<file path="src/rtl/recuperador_operando.sv">
// recuperador_operando
//   Recovers the second operand of the mixed signed/unsigned adder:
//   operando_b = soma - operando_a (mod 2^LARGURA), computed bit-serially,
//   LSB first, one bit per clock. The result is flagged when it does not fit
//   the declared width/signedness of B for the selected codigo.
//
//   Optional feature macro: RANGE_CHECK_EN
//     defined   -> fora_faixa computed per codigo
//     undefined -> range logic omitted, fora_faixa tied to 0
//
// Ports
//   clk, rst_n              clock (rising edge), async active-low reset
//   in_valid / in_ready     request handshake (in_ready=1 only in IDLE)
//   soma, operando_a        sum and known first operand
//   codigo                  operand-type code (same encoding as the adder)
//   out_valid / out_ready   result handshake (out_valid=1 only in DONE)
//   operando_b              recovered B, raw LARGURA-bit modular result
//   fora_faixa              B outside its declared range
module recuperador_operando #(
  parameter int LARGURA       = 8,
  parameter int LARGURA_CURTA = 4
) (
  input  logic               clk,
  input  logic               rst_n,
  input  logic               in_valid,
  output logic               in_ready,
  input  logic [LARGURA-1:0] soma,
  input  logic [LARGURA-1:0] operando_a,
  input  logic [1:0]         codigo,
  output logic               out_valid,
  input  logic               out_ready,
  output logic [LARGURA-1:0] operando_b,
  output logic               fora_faixa
);

  localparam int CW = (LARGURA > 1) ? $clog2(LARGURA) : 1;

  typedef enum logic [1:0] {IDLE, CALC, DONE} state_t;

  state_t             state_q, state_d;
  logic [CW-1:0]      cnt_q, cnt_d;
  logic               br_q, br_d;
  logic [LARGURA-1:0] s_q, s_d;     // shifted right each CALC edge; bit 0 is current bit
  logic [LARGURA-1:0] a_q, a_d;
  logic [LARGURA-1:0] res_q, res_d; // difference bits enter at the MSB
  logic [LARGURA-1:0] b_q, b_d;
  logic               fora_q, fora_d;
  logic               dif;

`ifdef RANGE_CHECK_EN
  logic [1:0] cod_q, cod_d;

  function automatic logic fora_calc(input logic [LARGURA-1:0] r, input logic [1:0] c);
    logic sfit;
    // Signed narrow fit: all bits from the narrow sign bit upward are equal.
    sfit = (&r[LARGURA-1:LARGURA_CURTA-1]) | ~(|r[LARGURA-1:LARGURA_CURTA-1]);
    case (c)
      2'b00, 2'b11: fora_calc = ~sfit;
      2'b01:        fora_calc = |r[LARGURA-1:LARGURA_CURTA];
      default:      fora_calc = 1'b0;
    endcase
  endfunction
`else
  logic unused_codigo;
  assign unused_codigo = &{1'b0, codigo};
`endif

  always_ff @(posedge clk or negedge rst_n) begin
    if (!rst_n) begin
      state_q <= IDLE;
      cnt_q   <= '0;
      br_q    <= 1'b0;
      s_q     <= '0;
      a_q     <= '0;
      res_q   <= '0;
      b_q     <= '0;
      fora_q  <= 1'b0;
`ifdef RANGE_CHECK_EN
      cod_q   <= 2'b00;
`endif
    end else begin
      state_q <= state_d;
      cnt_q   <= cnt_d;
      br_q    <= br_d;
      s_q     <= s_d;
      a_q     <= a_d;
      res_q   <= res_d;
      b_q     <= b_d;
      fora_q  <= fora_d;
`ifdef RANGE_CHECK_EN
      cod_q   <= cod_d;
`endif
    end
  end

  always_comb begin
    state_d = state_q;
    cnt_d   = cnt_q;
    br_d    = br_q;
    s_d     = s_q;
    a_d     = a_q;
    res_d   = res_q;
    b_d     = b_q;
    fora_d  = fora_q;
    dif     = s_q[0] ^ a_q[0] ^ br_q;
`ifdef RANGE_CHECK_EN
    cod_d   = cod_q;
`endif
    case (state_q)
      IDLE: begin
        if (in_valid) begin
          s_d     = soma;
          a_d     = operando_a;
          br_d    = 1'b0;
          cnt_d   = '0;
`ifdef RANGE_CHECK_EN
          cod_d   = codigo;
`endif
          state_d = CALC;
        end
      end
      CALC: begin
        br_d  = (~s_q[0] & a_q[0]) | (~(s_q[0] ^ a_q[0]) & br_q);
        s_d   = s_q >> 1;
        a_d   = a_q >> 1;
        res_d = {dif, res_q[LARGURA-1:1]};
        cnt_d = cnt_q + CW'(1);
        if (cnt_q == CW'(LARGURA-1)) begin
          // Last bit: publish the full result on this edge; final borrow dropped.
          state_d = DONE;
          b_d     = res_d;
`ifdef RANGE_CHECK_EN
          fora_d  = fora_calc(res_d, cod_q);
`else
          fora_d  = 1'b0;
`endif
        end
      end
      DONE: begin
        if (out_ready) state_d = IDLE;
      end
      default: state_d = IDLE;
    endcase
  end

  assign in_ready   = (state_q == IDLE);
  assign out_valid  = (state_q == DONE);
  assign operando_b = b_q;
  assign fora_faixa = fora_q;

endmodule
</file>
<file path="config.mk">
export PLATFORM = asap7
export DESIGN_NAME = recuperador_operando
export DESIGN_NICKNAME = d
export VERILOG_FILES = /design/src/rtl/recuperador_operando.sv
export SDC_FILE = /design/constraint.sdc
export NUM_CORES = 1
export LEC_CHECK = 0
export BUFFER_PORTS_ARGS = -buffer_cell BUFx4_ASAP7_75t_R
export CAP_MARGIN = 20
export CELL_PAD_IN_SITES_DETAIL_PLACEMENT = 0
export CELL_PAD_IN_SITES_GLOBAL_PLACEMENT = 2
export CORE_UTILIZATION = 41
export CORNER = TC
export DETAILED_ROUTE_END_ITERATION = 12
export PLACE_DENSITY_LB_ADDON = 0.08
export SETUP_SLACK_MARGIN = 2.0
export SKIP_LAST_GASP = 1
export SLEW_MARGIN = 20
export SYNTH_ARGS = -nofsm -noshare
export SYNTH_HDL_FRONTEND = slang
export SYNTH_SLANG_ARGS = --single-unit
</file>
<file path="constraint.sdc">
# times in ps, capacitances in fF
create_clock -name clk -period 530 [get_ports clk]
set_clock_uncertainty 5 [all_clocks]
set_input_delay 106 -clock clk [delete_from_list [all_inputs] [get_ports clk]]
set_output_delay 106 -clock clk [all_outputs]
set_load 0.5 [all_outputs]
</file>
==> results of run 1 <==
per-layer routing:
metal  part of all wire, %  global-route usage, %  vias up  wire length [um]
M5                     3.0                   2.13        0                14
M3                      50                   12.7       77               232
M1                       -                      -      660                 -
M2                      39                   12.9      990               182
M4                     7.9                   2.53       19                37
M6                       0                      0        0                 0
M7                       0                      0        -                 0
through the flow:
step                      setup WS, ps  cells  hold WS, ps
after floorplan                    275    210         50.1
after global placement             195    287         51.7
after detailed placement           191    287         52.3
after CTS                          134    295         49.7
after global routing               120    295         51.3
final                              136    295         49.2
kinds of logic after synthesis:
| group | Yosys count |
|---|---|
| fa+ha+maj | 1 |
| compound gates | 56 |
| simple gates | 39 |
| other cells | 2 |
| flops | 37 |
| buf+inv | 39 |
area by class of cell:
cell class / instances / area, um2
multi-input cells: 96 / 9.99
inverters: 29 / 1.30
clock inverters: 2 / 0.146
clock buffers: 6 / 0.569
fillers: 339 / 30.2
tie cells: 38 / 1.66
repair buffers: 29 / 2.96
flip-flops and latches: 37 / 14.0
well taps: 58 / 1.69
state kept, by name (all words and copies together) (netlist names):
| name | flops |
|---|---|
| cnt_q | 3 |
| operando_b | 8 |
| a_q | 8 |
| res_q | 7 |
| state_q | 2 |
| s_q | 8 |
| br_q | 1 |
where the power goes:
group,switching (mW),total (mW),internal (mW)
sequential,0.0395,0.183,0.143
combinational,0.101,0.214,0.114
clock,0.0287,0.0478,0.0191
placed cells by master (no fill, tap or decap), drive strengths merged, types with 7 or more instances in the layout:
| cell type | instances |
|---|---|
| AND3 | 7 |
| AO21 | 7 |
| AOI21 | 19 |
| BUF | 35 |
| DFFASRHQN | 37 |
| INV | 31 |
| NAND2 | 9 |
| OA21 | 11 |
| OA211 | 13 |
| OR3 | 13 |
| TIEHI | 37 |
worst max-delay path by stage:
stage | to | slack, ps | cells after the start
6_report | out_valid | 136 | 3
5_1_grt | out_valid | 120 | 3
3_5_place_dp | s_q[7] | 191 | 3
3_3_place_gp | s_q[7] | 195 | 3
2_1_floorplan | out_valid | 275 | 3
4_1_cts | out_valid | 134 | 3
==> run_results.csv, run 1 <==
group,metric,value,unit
clocking,root_buffer,"BUFx2",
timing,finalSetupViolCount,0,
floorplanning,io_pins,33,
timing,fin_crit_sh,74.4,%
critical_path,critPathMaxFanout,15,
timing,rsz0062_at_grt,"false",
place,place_area,31.6,um2
clocking,clock_latency,54,ps
logic_synthesis,synth_top_area_cell,"DFFASRHQNx1",
power,p_per_area,13800,nW/um2
grt,grt_usage,6.20,%
cells_and_area,final_cell_area,32.3,um2
logic_synthesis,synth_ff_type,"DFFASRHQNx1",
routing,num_vias,1746,
logic_synthesis,yosysMostFrequentCell,"DFFASRHQNx1",
logic_synthesis,netlist.area_leader.share,52.9,%
run_status,outcome,"finished, final reports clean",
place,gp_congestion,0.502,
routing,firstDrtPassIters,4,
worst_hold_path,hold_depth,1,
critical_path,cp_num_buf_inv,2,
critical_path,cp.required,419,ps
timing,timing_worst_slew_pin_value,177,ps
logic_synthesis,yosys.area_share.adder,0.770,%
clocking,cts_setup_buffers,0,
critical_path,critPathCaptureType,"output port",
place,dp_hpwl,329,um
critical_path,slowest_stage,"DFFASRHQNx1",
cells_and_area,num-nets-final,259,
cells_and_area,syn2layout_area_growth,22.0,%
critical_path,path_cells,"INVx2 > AND2x2 > BUFx4",
floorplanning,die-height,10.0,um
timing,period_needed,394,ps
power,power,0.445,mW
logic_synthesis,syn_avg_cell_area,0.152,um2
worst_hold_path,hold_path_class,"reg -> reg",
clocking,cts_tree,"built",
critical_path,arrival,283,ps
floorplanning,row_count,29,
logic_synthesis,yosysUniqueCellTypes,27,
grt,grt_pass1_vias,1723,
critical_path,start_kind,"flip-flop",
logic_synthesis,async_flop_share,100,%
routing,ant_nets,0,
grt,overflow,0,
cells_and_area,utilization,51.7,%
floorplanning,dieArea,101,um2
logic_synthesis,synth_common_cells,"37 x DFFASRHQNx1, 27 x INVx1, 19 x AOI21x1, 13 x OA211x2, 13 x OR3x1",
floorplanning,dieWidth,10.0,um
timing,max_freq,2.54,GHz
clocking,cts_resized,0,
worst_hold_path,hp-start,"a_q[3]",
critical_path,r2r_end,"cnt_q[1]",
logic_synthesis,ys_ff_latch,37,
logic_synthesis,synth_area,26.5,um2
routing,drc,0,
critical_path,ff2ff_path_depth,4,
cells_and_area,layout-drive-gt1-share,30.4,%
routing,via_per_inst,5.92,
critical_path,r2r_slack,185,ps
routing,wl,467,um
place,io_buffers,29,
power,power_leakage,19.9,nW
timing,hold_viol,0,
grt,grt_max_degree,38,
routing,drt-wirelength-per-cell,1.58,um
floorplanning,fp.coreArea,62.6,um2
logic_synthesis,synth_simple_gate_area_share,13.4,%
critical_path,crit_family,"flip-flops",
routing,dr.first_iter.drc_count,21,
logic_synthesis,syn_inst,174,
logic_synthesis,ys_seq_area_share,52.9,%
floorplanning,initial_core_util,42.4,%
logic_synthesis,synth_comb_area_leader,"compound AO/OA/AOI/OAI gates",
power,vdd_drop_max,2.26,mV
logic_synthesis,synth_compound_area_share,23.5,%
timing,maxSlewHeadroom,44.8,%
timing,drv_slew,0,
logic_synthesis,synth-xor-area-share,0,%
critical_path,path_class,"reg -> out",
logic_synthesis,synth_warnings,1,
critical_path,r2r_start,"state_q[0]",
clocking,clk_path_buf_depth,2,
job,maxCapViolations,0,
clocking,clk_pin_slew_worst_paths,35,ps
worst_hold_path,holdPathEnd,"a_q[3]",
critical_path,startpoint,"state_q[1]",
clocking,cts_hold_buf,0,
clocking,cts_max_level,2,
logic_synthesis,synth_area_leaders,"DFFASRHQNx1 53%, AOI21x1 8.4%, OA211x2 5.7%, INVx1 4.5%, OR3x1 4.3%",
clocking,cts_sinks,37,
cells_and_area,diodes,0,
clocking,cts_inserted_buffers,5,
critical_path,critPathMaxStageDelay,108,ps
grt,grt_pass1_wl,794,um
timing,setup_tns,0,ps
Note: power is estimated with default switching activity, not from simulation.
==> inputs of run 2 (changes only) <==
CORE_UTILIZATION = 38   (was 41)
clock period = 370 ps   (was 530 ps; I/O delays follow)
==> run 2 against run 1 <==
Compared with the run above: core utilization is 3.2 points lower; global-route usage fell by 0.57 points; sequential power grew 37%; count of clock-buffer cells in the layout stayed put; register-to-register slack worse by 77 ps; total power rose by 44%; largest cell class unchanged; highest routed layer unchanged.
==> run_results.csv, run 2 (same netlist as run 1, synthesis figures left out) <==
group,metric,value,unit
power,power_leakage,20.3,nW
routing,drt-wirelength-per-cell,1.54,um
clocking,cts_tree,"built",
timing,fin_crit_sh,80.4,%
power,vdd_drop_max,3.64,mV
place,dp_cells,292,
timing,drv_slew,0,
critical_path,path_class,"reg -> out",
clocking,clk_path_buf_depth,2,
critical_path,slowest_stage,"DFFASRHQNx1",
power,swShare,37.5,%
routing,via_per_inst,5.82,
cells_and_area,mostFrequentLayoutCells,"37 x DFFASRHQNx1, 37 x TIEHIx1, 29 x BUFx4, 27 x INVx1, 19 x AOI21x1",
place,gp_congestion,0.496,
power,p_clk_share,10.8,%
timing,hold_viol,0,
floorplanning,die-height,10.4,um
critical_path,arrival,218,ps
critical_path,critPathMaxStageDelay,70,ps
worst_hold_path,hold_path_class,"in -> async",
critical_path,critPathCaptureType,"output port",
timing,period_needed,297,ps
timing,maxSlewHeadroom,62.7,%
power,p_sw,0.240,mW
clocking,cts_setup_buffers,0,
grt,grt_usage,5.63,%
timing,hold_slack,24.5,ps
floorplanning,io_pins,33,
grt,grt_pass1_wl,789,um
grt,grt_pass1_vias,1729,
timing,timing_worst_slew_pin_value,119,ps
routing,firstDrtPassIters,3,
cells_and_area,layout-drive-gt1-share,31.3,%
power,comb_power_share,49.9,%
clocking,cts_inserted_buffers,5,
clocking,cts_resized,0,
routing,num_vias,1746,
run_status,outcome,"finished, final reports clean",
critical_path,start_kind,"flip-flop",
grt,overflow,0,
cells_and_area,diodes,0,
clocking,clock_latency,54,ps
place,dp_slack,112,ps
floorplanning,fp.coreArea,67.4,um2
timing,worst_slack,72.6,ps
clocking,cts_hold_buf,0,
place,dp_hpwl,325,um
critical_path,critPathMaxFanout,16,
floorplanning,dieArea,107,um2
power,p_per_area,19600,nW/um2
cells_and_area,syn2layout_area_growth,23.2,%
timing,setup_tns,0,ps
floorplanning,initial_core_util,39.3,%
clocking,root_buffer,"BUFx2",
routing,ant_nets,0,
timing,max_freq,3.36,GHz
cells_and_area,num-nets-final,262,
place,io_buffers,29,
routing,dr.first_iter.drc_count,34,
routing,wl,461,um
place,place_area,31.9,um2
cells_and_area,fin_cells,300,
timing,rsz0062_at_grt,"false",
floorplanning,dieWidth,10.4,um
routing,drc,0,
timing,finalSetupViolCount,0,
critical_path,path_cells,"BUFx3 > AND2x2 > BUFx4",
floorplanning,row_count,30,
cells_and_area,final_cell_area,32.7,um2
critical_path,cp.required,291,ps
clocking,clk_pin_slew_worst_paths,36,ps
clocking,cts_sinks,37,
cells_and_area,utilization,48.5,%
power,cellInternalPower,0.399,mW
grt,grt_max_degree,38,
power,seq_power_share,39.3,%
power,power,0.639,mW
clocking,cts_max_level,2,
job,maxCapViolations,0,
[run 2: cell types whose count changed in the layout (fill, tap and decap cells not counted), sizes merged]
| cell | previous run | this run |
|---|---|---|
| BUF | 35 | 38 |
[run 2: cell type report]
| cell class | count | area (um2) |
|---|---|---|
| Clock buffer | 6 | 0.569 |
| Multi-Input combinational cell | 96 | 9.99 |
| Clock inverter | 2 | 0.146 |
| Inverter | 29 | 1.30 |
| Tap cell | 60 | 1.75 |
| Timing Repair Buffer | 32 | 3.22 |
| Sequential cell | 37 | 14.0 |
| Tie cell | 38 | 1.66 |
| Fill cell | 383 | 34.7 |
[run 2: worst paths after layout]
path / slack, ps / start / to / cells past startpoint
worst min register to register: 50 / a_q[3] / a_q[3] / 1
worst max-delay path: 73 / state_q[0] / in_ready / 3
worst min-delay path: 24 / rst_n / operando_b[1] / 1
max in group asynchronous: 306 / rst_n / a_q[7] / 1
worst max register to register: 108 / state_q[0] / operando_b[5] / 4
min in group clk: 40 / soma[7] / s_q[7] / 2
[run 2: per-layer routing]
layer,track usage (%),routed length (um),up-vias
M1,-,-,666
M2,11.9,182,989
M3,11.1,223,76
M4,2.68,39,15
M5,1.86,16,0
M6,0,0,0
M7,0,0,-
[run 2: critical path: cells and delay by family (launching register included)]
kind	cells	cell delay [ps]
buffers and inverters	2	64
DFF	1	70
and+or+nand+nor	1	30
[run 2: power groups by stage]
stage	sequential (mW)	combinational, mW	clock [mW]
2_1_floorplan	0.253	0.282	0
3_3_place_gp	0.254	0.318	0
3_5_place_dp	0.256	0.323	0
4_1_cts	0.251	0.324	0.0702
5_1_grt	0.254	0.340	0.0738
6_report	0.251	0.319	0.0689
==> inputs of run 3 (changes only) <==
clock period = 310 ps   (was 370 ps; I/O delays follow)
==> run 3 against run 2 <==
Compared with the run above: first-iteration DRC count grew 5.9%; wire length rose by 2.8%; global-route usage about the same; non-clock buffer count grew 1; sequential cell count is the same; setup slack worse by 51 ps; worst hold slack got worse by 8.3 ps; sequential share of layout area is 0.057 points lower; count of clock-buffer cells in the layout up 1; largest cell class unchanged; highest routed layer unchanged.
==> run_results.csv, run 3 (same netlist as run 1, synthesis figures left out) <==
group,metric,value,unit
power,power_leakage,20.5,nW
run_status,outcome,"finished, final reports clean",
critical_path,start_kind,"flip-flop",
cells_and_area,num-nets-final,263,
routing,num_vias,1733,
clocking,cts_sinks,37,
routing,firstDrtPassIters,3,
critical_path,critPathCaptureType,"output port",
timing,period_needed,289,ps
routing,drt-m2-wl,184,um
timing,setup_tns,0,ps
clocking,cts_inserted_buffers,5,
grt,overflow,0,
place,io_buffers,29,
critical_path,startpoint,"state_q[0]",
floorplanning,dieArea,107,um2
critical_path,critPathMaxFanout,15,
critical_path,cp.required,243,ps
routing,dr.first_iter.drc_count,36,
clocking,clk_path_buf_depth,2,
clocking,cts_resized,0,
floorplanning,io_pins,33,
clocking,cts_max_level,2,
grt,grt_pass1_wl,787,um
power,p_per_area,23300,nW/um2
grt,grt_max_degree,38,
cells_and_area,fin_cells,300,
place,gp_congestion,0.496,
routing,wl_m3,229,um
timing,max_freq,3.46,GHz
timing,drv_slew,0,
routing,wl,474,um
clocking,clock_latency,52,ps
grt,grt_usage,5.64,%
place,dp_slack,44.9,ps
cells_and_area,regArea,14.0,um2
place,dp_cells,292,
timing,finalSetupViolCount,0,
critical_path,r2r_end,"s_q[5]",
timing,fin_crit_sh,93.1,%
timing,timing_worst_slew_pin_value,120,ps
timing,hold_viol,0,
floorplanning,die-height,10.4,um
critical_path,r2r_slack,67,ps
critical_path,worstSetupEndpoint,"in_ready",
cells_and_area,layout-drive-gt1-share,31.3,%
job,maxCapViolations,0,
routing,drc,0,
cells_and_area,syn2layout_area_growth,23.4,%
floorplanning,row_count,30,
cells_and_area,diodes,0,
cells_and_area,multiInputGateArea,9.99,um2
routing,ant_nets,0,
routing,via_per_inst,5.78,
timing,rsz0062_at_grt,"false",
worst_hold_path,hold_path_class,"in -> async",
routing,drt-wirelength-per-cell,1.58,um
clocking,cts_tree,"built",
critical_path,path_class,"reg -> out",
cells_and_area,nFillCells,369,
timing,maxSlewHeadroom,62.3,%
clocking,clk_pin_slew_worst_paths,32,ps
floorplanning,dieWidth,10.4,um
cells_and_area,mostFrequentLayoutCells,"37 x DFFASRHQNx1, 37 x TIEHIx1, 29 x BUFx4, 27 x INVx1, 19 x AOI21x1",
grt,grt_pass1_vias,1726,
timing,worst_slack,21.3,ps
critical_path,ff2ff_path_depth,4,
routing,dr_wl_m4,43,um
critical_path,arrival,222,ps
power,vdd_drop_max,4.28,mV
floorplanning,fp.coreArea,67.4,um2
critical_path,r2r_start,"state_q[0]",
clocking,root_buffer,"BUFx2",
place,dp_hpwl,329,um
floorplanning,initial_core_util,39.3,%
## run 3: final cells by class
type,count,share of cell area (%)
flip-flops and latches,37,42.9
inverters,29,3.97
multi-input cells,96,30.5
repair buffers,33,10.3
clock buffers,7,1.87
tie cells,38,5.08
well taps,60,5.35
## run 3: worst min path at each step
stage | from | to | slack, ps | cells past startpoint
2_1_floorplan | rst_n | a_q[0] | 36 | 0
3_3_place_gp | a_q[4] | a_q[4] | 52 | 1
4_1_cts | rst_n | a_q[1] | 15 | 1
5_1_grt | rst_n | a_q[1] | 13 | 1
3_5_place_dp | a_q[5] | a_q[5] | 52 | 1
6_report | rst_n | operando_b[0] | 16 | 1
## run 3: metal layers
metal	up-vias	part of all wire, %	global-route usage [%]
M1	667	-	-
M2	973	39	12.1
M3	77	48	11.1
M4	16	9.1	2.64
M5	0	3.2	1.82
M6	0	0	0
M7	-	0	0
## run 3: power by group
| group | internal (mW) | switching [mW] |
|---|---|---|
| logic | 0.203 | 0.183 |
| clock network | 0.0304 | 0.0450 |
| registers | 0.245 | 0.0554 |
## run 3: timing repair
| item | 4_1_cts | 5_1_grt |
|---|---|---|
| setup buffers | 1 | 0 |
| setup endpoints to repair | 1 | 0 |
| hold buffers | 0 | 0 |
| hold endpoints to repair | 0 | 0 |
## run 3: metrics by stage
stage	power, mW	utilization (%)	instance area (um2)	hold slack [ps]
after floorplan	0.639	-	28.1	35.8
after global placement	0.686	47.5	32.0	51.7
after detailed placement	0.694	47.5	32.0	52.3
after CTS	0.769	48.5	32.7	15.0
after global routing	0.795	48.5	32.7	13.0
final	0.761	48.5	32.7	16.2
## run 3: critical path, cell delays in order, from the launching register on
cell and delay, ps:
DFFASRHQNx1 75, BUFx3 39, AND2x2 29, BUFx4 26
